<file path="src/rtl/dmem_responder.sv">
// Word-addressed 16-bit data-memory responder with fixed wait states and pipeline stall.
// Optional DMEM_ERR_EN: adds err port and flags accesses with nonzero address bits above AW.
module dmem_responder #(
    parameter int AW   = 8,
    parameter int WAIT = 2
) (
    input  logic        clk,
    input  logic        rst,
    input  logic        req_ren,
    input  logic        req_wen,
    input  logic [15:0] req_addr,
    input  logic [15:0] req_wdata,
    output logic        stall,
    output logic        rsp_valid,
    output logic [15:0] rsp_rdata,
    output logic [15:0] acc_cnt
`ifdef DMEM_ERR_EN
    ,
    output logic        err
`endif
);

    typedef enum logic [1:0] {S_IDLE, S_WAIT, S_RESP} state_t;

    localparam logic [3:0] CNT_INIT = (WAIT > 0) ? 4'(WAIT - 1) : 4'd0;

    state_t      state_q, state_d;
    logic [3:0]  cnt_q, cnt_d;
    logic        wen_q;
    logic [15:0] addr_q, wdata_q;
    logic        capture;

    logic [15:0] mem [0:(1<<AW)-1];

    // With WAIT==0 the RESP entry edge is also the capture edge, so the
    // access operands come straight from the request port in that case.
    logic        acc_wen;
    logic [15:0] acc_addr, acc_wdata;
    logic        enter_resp;
    logic        oor;

    assign acc_wen    = (state_q == S_IDLE) ? req_wen   : wen_q;
    assign acc_addr   = (state_q == S_IDLE) ? req_addr  : addr_q;
    assign acc_wdata  = (state_q == S_IDLE) ? req_wdata : wdata_q;
    assign enter_resp = (state_d == S_RESP);

`ifdef DMEM_ERR_EN
    assign oor = |acc_addr[15:AW];
`else
    logic unused_hi;
    assign oor       = 1'b0;
    assign unused_hi = ^acc_addr[15:AW];
`endif

    always_comb begin
        state_d = state_q;
        cnt_d   = cnt_q;
        capture = 1'b0;
        stall   = 1'b0;
        case (state_q)
            S_IDLE: begin
                if (req_ren || req_wen) begin
                    stall   = 1'b1;
                    capture = 1'b1;
                    cnt_d   = CNT_INIT;
                    state_d = (WAIT == 0) ? S_RESP : S_WAIT;
                end
            end
            S_WAIT: begin
                stall = 1'b1;
                if (cnt_q == 4'd0) state_d = S_RESP;
                else               cnt_d   = cnt_q - 4'd1;
            end
            S_RESP:  state_d = S_IDLE;
            default: state_d = S_IDLE;
        endcase
        if (!rst) stall = 1'b0;
    end

    assign rsp_valid = (state_q == S_RESP);

    logic err_q;
`ifdef DMEM_ERR_EN
    assign err = err_q;
`else
    logic unused_err;
    assign unused_err = err_q;
`endif

    always_ff @(posedge clk) begin
        if (!rst) begin
            state_q   <= S_IDLE;
            cnt_q     <= 4'd0;
            wen_q     <= 1'b0;
            addr_q    <= 16'h0000;
            wdata_q   <= 16'h0000;
            rsp_rdata <= 16'h0000;
            acc_cnt   <= 16'h0000;
            err_q     <= 1'b0;
        end else begin
            state_q <= state_d;
            cnt_q   <= cnt_d;
            if (capture) begin
                wen_q   <= req_wen;
                addr_q  <= req_addr;
                wdata_q <= req_wdata;
            end
            err_q <= enter_resp && oor;
            if (enter_resp) begin
                rsp_rdata <= oor ? 16'h0000 : mem[acc_addr[AW-1:0]];
                acc_cnt   <= acc_cnt + 16'd1;
            end
        end
    end

    // RAM has no reset; a write only lands on a non-reset RESP entry edge.
    always_ff @(posedge clk) begin
        if (rst && enter_resp && acc_wen && !oor)
            mem[acc_addr[AW-1:0]] <= acc_wdata;
    end

endmodule
</file>
<file path="config.mk">
export PLATFORM = asap7
export DESIGN_NAME = dmem_responder
export DESIGN_NICKNAME = d
export VERILOG_FILES = /design/src/rtl/dmem_responder.sv
export SDC_FILE = /design/constraint.sdc
export NUM_CORES = 2
export LEC_CHECK = 0
export BUFFER_PORTS_ARGS = -buffer_cell BUFx2_ASAP7_75t_R
export CELL_PAD_IN_SITES_DETAIL_PLACEMENT = 1
export CELL_PAD_IN_SITES_GLOBAL_PLACEMENT = 2
export CORE_MARGIN = 1
export CORE_UTILIZATION = 25
export CORNER = WC
export DETAILED_ROUTE_END_ITERATION = 7
export PLACE_DENSITY_LB_ADDON = 0.1
export SYNTH_ARGS = -nofsm -noshare
export SYNTH_HDL_FRONTEND = slang
export SYNTH_SLANG_ARGS = --single-unit
</file>
<file path="constraint.sdc">
# times in ps, capacitances in fF
create_clock -name clk -period 618 [get_ports clk]
set_input_delay 92.7 -clock clk [delete_from_list [all_inputs] [get_ports clk]]
set_output_delay 92.7 -clock clk [all_outputs]
set_load 2 [all_outputs]
</file>
== Yosys cells after proc, flatten, opt, wreduce, memory -nomap -nowiden ==
Memory sizes are Yosys's and may differ from the RTL's. A register that Yosys moved wholly into a read port is not among the register bits.
Index checks and enable logic that the tools add are counted.

* Add/sub/neg operators: 2
* Eq/ne operators: 5
* Mux-type cells: 15
* Reductions and logical operators: 8

{| class="wikitable"
|+ Operator list
! kind !! count
|-
| 16-bit by 1-bit adder with 16-bit output, second input constant || 1
|-
| 16-bit two-way mux || 1
|-
| 4-bit two-way mux || 2
|-
| 8-bit two-way mux || 1
|-
| 4-bit case mux with 2 select lines || 1
|-
| 1-bit two-way mux || 6
|-
| 2-bit equality test, second input constant || 2
|-
| 4-bit zero test || 1
|-
| 2-bit two-way mux || 2
|-
| 2-bit case mux with 2 select lines || 1
|-
| 4-bit by 1-bit subtractor with 4-bit output, second input constant || 1
|-
| 3-bit AND reduction || 1
|-
| 2-bit by 1-bit equality test with 1-bit output, second input constant || 1
|-
| 1-bit logical AND || 2
|-
| 2-bit zero test || 1
|-
| 2-bit by 1-bit inequality test with 1-bit output, second input constant || 1
|-
| 2-bit inequality test, second input constant || 1
|-
| 1-bit case mux with 2 select lines || 1
|-
| 2-bit nonzero test || 1
|-
| 1-bit zero test || 1
|-
| 1-bit logical OR || 1
|}

* Flip-flop bits (word level): 47
* Memory bits (writable): 4,096
* Bits of input ports: 36
* Output and inout bits: 34
* Logic and storage cells: 37
* Memories: 1

{| class="wikitable"
|+ Memories
! memory !! depth !! width !! read ports !! clocked after Yosys merged registers in !! write ports !! line !! text
|-
| mem || 256 || 16 || 1 || 1 || 1 || 33 || <nowiki>logic [15:0] mem [0:(1<<AW)-1];</nowiki>
|}

== Longest topological paths before layout ==
* Depth after elaboration: 8
* Depth in mapped cells: 15
* Depth with buffers taken out: 9

== Least setup slack after synthesis ==
Ideal clock, no wire load.

* Path type: reg-to-reg
* Start point: register state_q[0]
* End point: memory mem[133][7]
* Setup time: 28.3 ps
* Data arrival time: 620.7 ps
* Data required time: 589.7 ps
* Path slack: -31.1 ps
* Stages on the path, launching flop included: 12
* Path buffers: 4
* Clock period less this slack: 649.1 ps
* Cells stage by stage: DFFHQNx1 -> NAND2x2 -> BUFx3 -> BUFx3 -> OAI21x1 -> NAND2x1 -> OR3x1 -> BUFx3 -> OR3x1 -> BUFx3 -> NAND2x1 -> OA21x2

* Cells in the longest elaborated chain, start to end: 7
* Elaborated cells on any way between the ends: 13
* Those cells by class: 2 x eq/ne; 8 x mux; 3 x reduce/logical

{| class="wikitable"
|+ RTL lines
! element !! line !! text
|-
| start, declared || 27 || <nowiki>state_t state_q, state_d;</nowiki>
|-
| start signal, assigned || 101 || <nowiki>state_q <= state_d;</nowiki>
|-
| 2-bit by 1-bit equality test with 1-bit output (tied with other cells) || 60 || <nowiki>case (state_q)</nowiki>
|-
| 2-bit case mux with 2 select lines || 60 ||
|-
| 2-bit equality test || 45 || <nowiki>assign enter_resp = (state_d == S_RESP);</nowiki>
|-
| 1-bit logical AND (2 in series) || 118 || <nowiki>if (rst && enter_resp && acc_wen && !oor)</nowiki>
|-
| 1-bit two-way mux || 118 ||
|-
| 1-bit two-way mux (not written as such) || 119 || <nowiki>mem[acc_addr[AW-1:0]] <= acc_wdata;</nowiki>
|-
| end, declared || 33 ||
|}

Several ways; a longest one is shown, not always the timed one.

== Worst setup path in the final report ==
* Start point: register state_q[1]
* End point: register rsp_rdata[8] (read register of mem)

* Cells in the longest elaborated chain, start to end: 3
* Elaborated cells on any way between the ends: 7
* Those cells by class: 2 x eq/ne; 4 x mux; 1 x reduce/logical

{| class="wikitable"
|+ RTL lines
! element !! line !! text
|-
| 2-bit by 1-bit equality test with 1-bit output (tied with other cells) || 60 ||
|-
| 2-bit case mux with 2 select lines || 60 ||
|-
| 2-bit equality test || 45 ||
|-
| end, declared || 15 || <nowiki>output logic [15:0] rsp_rdata,</nowiki>
|}

Several ways; a longest one is shown, not always the timed one.
A chain may end at the register's enable or synchronous reset.

==> run metrics <==
Post-Route Setup TNS -372521 ps; total number of vias 187193; Clock Pin Slew Worst Setup and Hold Paths 21 ps; diode count 0; Syn Nets 19236; status complete, but fails checks; RSZ-0062 raised after global routing yes; worst min path class input port to register; drt pass-1 iters 4; worst reg2reg startpoint state_q[1]; MaxCap Viol Count 0; global-route wire length before repair 127000 um; Worst-Skew Late Latency 225 ps; pwr dens 5580 nW/um2; peak supply drop 2710 uV; most frequent cells in the layout 4159 x DFFHQNx1, 3510 x OA21x2, 3368 x NAND2x1; Max Freq 1280 MHz; cts bufs inserted 286; RePlAce Congestion 0.570; leading cell type in the layout, fill and taps excluded DFFHQNx1; number of global-route vias before repair 162764; # H-tree levels 5; Critical Path RT 816 ps; DR vias/cell 8.65; Reg2Reg Setup Slack -166 ps; worst clock skew 19.0 ps; Initial Utilization 0.251; row count 383; final hold vios 0; wire per inst 4.41 um; area growth from synthesis to layout 12.0%; Worst R2R End rsp_rdata[8]; Final Setup Violations 4117; Seq cells post-synth 4159; Final Total Pwr 16.8 mW; Synth Instances 19200; register area share after synthesis 0.451; port bufs 61; core area 10700 um2; actual slew at the worst max-slew pin 239 ps; Max FO, Critical Path 17; Main synth FF type DFFHQNx1; die height 106 um; fin crit period 784 ps; Critical Path Source state_q[1]; synthesized cell area 2690 um2; Tot GR Track Use 0.0971; final core utilization 0.281; footprint of the multi-input gates 1320 um2; Leakage 43300 nW; Post-Syn Area per Cell 0.140 um2; clock sink total 4159; Startpoint Class register; die area 11200 um2; final worst-path cycle share 1.27; final WL 95500 um; Ys Warns 1; die extent in x 106 um; storage element area 1210 um2; NumNets Final 19934; Worst Hold Margin 72.7 ps; failing checks negative setup slack; Slew HR 0.254; largest net degree at the start of global routing 45; I/O pin count 70; hpwl dp 66500 um; max-slew violations 0; DRT antenna net count 0; Post-synth ARST share 0; fillers 51458; CP endpoint kind register; fin worst setup slack -166 ps; CTS root buf BUFx24; share of cells above drive strength 1 0.417; TritonCTS clock tree built; Worst Reg-to-Reg Cells 14; CTS Buffer Depth 5; post-synth cell types 34; Initial DRC Count 3022; grt ovf 0; Critical Path End rsp_rdata[8]; critical path arrival 982 ps; number of remaining DRC errors 0; Worst Path Class, Setup register to register
## through the flow
stage,setup WS [ps],area (um2),instances
finish,-166,3010,21641
global route,-179,3010,21641
CTS,-157,2990,21542
detailed placement,-221,2810,20877
global placement,-218,2810,20877
floorplan,-23.1,2690,19200
## worst min path at each step
stage	slack (ps)	endpoint	cells after the start	from
after floorplan	92	wen_q	2	wen_q
after global placement	96	wen_q	2	wen_q
after detailed placement	96	mem[251][4]	2	mem[251][4]
after CTS	2	wdata_q[10]	8	req_wdata[10]
after global routing	46	wdata_q[9]	8	req_wdata[9]
final	73	wen_q	8	req_ren
## area by class of cell
| type | count | share of cell area |
|---|---|---|
| clock buffer | 446 | 0.0504 |
| tap | 1536 | 0.0149 |
| inverter | 50 | 0.000736 |
| timing repair buffer | 2444 | 0.0913 |
| clock inverter | 49 | 0.00177 |
| sequential | 4159 | 0.403 |
| multi-input combinational | 12957 | 0.438 |
## worst max-delay path, cell delays in order, from the launching register on
cell and delay, ps:
DFFHQNx1 107, AND2x4 49, OR3x2 69, AND2x6 57
BUFx6f 40, BUFx12f 32, BUFx12f 39, BUFx2 36
OA22x2 38, AO21x1 39, AO31x2 34, AND4x2 37
OAI22x1 62, BUFx6f 49, OA31x2 40
## timing repair
action | 4_1_cts | 5_1_grt
setup buffers | 24 | 57
hold endpoints to repair | 290 | 0
gates cloned | 6 | 42
gates resized for setup | 238 | 291
pin swaps | 52 | 61
hold buffers | 140 | 0
setup endpoints to repair | 4118 | 4120
## synth_stat cells (11+ instances only)
| cell | number | area [um2] |
|---|---|---|
| AO21x1 | 2284 | 200 |
| OR3x1 | 254 | 22.2 |
| AO31x2 | 112 | 26.1 |
| BUFx4f | 11 | 1.28 |
| INVx1 | 50 | 2.19 |
| NAND2x1 | 3401 | 298 |
| BUFx6f | 13 | 1.90 |
| OR4x1 | 23 | 2.35 |
| AND2x2 | 20 | 1.75 |
| BUFx2 | 1529 | 111 |
| OAI21x1 | 16 | 1.87 |
| OA31x2 | 56 | 12.2 |
| OA211x2 | 25 | 2.92 |
| OA21x2 | 3510 | 358 |
| BUFx3 | 477 | 41.7 |
| AND3x1 | 68 | 5.95 |
| NOR2x1 | 775 | 67.8 |
| DFFHQNx1 | 4159 | 1210 |
| OA22x2 | 1304 | 190 |
| OAI22x1 | 342 | 49.9 |
| AND4x1 | 429 | 43.8 |
| OR2x2 | 307 | 26.9 |
## state kept, by name (all words and copies together), names as in the netlist
name,cells
mem,4096
acc_cnt,16
rsp_rdata,16
wdata_q,16
addr_q,8
cnt_q,4
state_q,2
wen_q,1
## where the power goes
part,leakage (nW),switching [mW],internal [mW]
Sequential,13900,0.0500,6.38
Combinational,26000,1.95,1.55
Clock,3420,2.49,4.33
## per-layer routing
metal | routed length, um | part of all wire | track usage | vias to the layer above
M6 | 0 | 0 | 0 | 0
M7 | 0 | 0 | 0 | -
M1 | - | - | - | 67890
M4 | 3480 | 0.036 | 0.0120 | 639
M3 | 46200 | 0.48 | 0.200 | 5203
M2 | 44400 | 0.46 | 0.247 | 113461
M5 | 1450 | 0.015 | 0.0110 | 0
## cell families (layout without fill, tap and decap cells)
kind of cell / after synthesis / after routing / synth area share
AO/OA/AOI/OAI: 7669 / 7669 / 0.314
AND/OR/NAND/NOR: 5285 / 5286 / 0.175
flip-flops: 4159 / 4159 / 0.451
buffers and inverters: 2085 / 2989 / 0.0594
XOR/XNOR: 2 / 2 / 0.000119
Note: power is estimated with default switching activity, not from simulation.
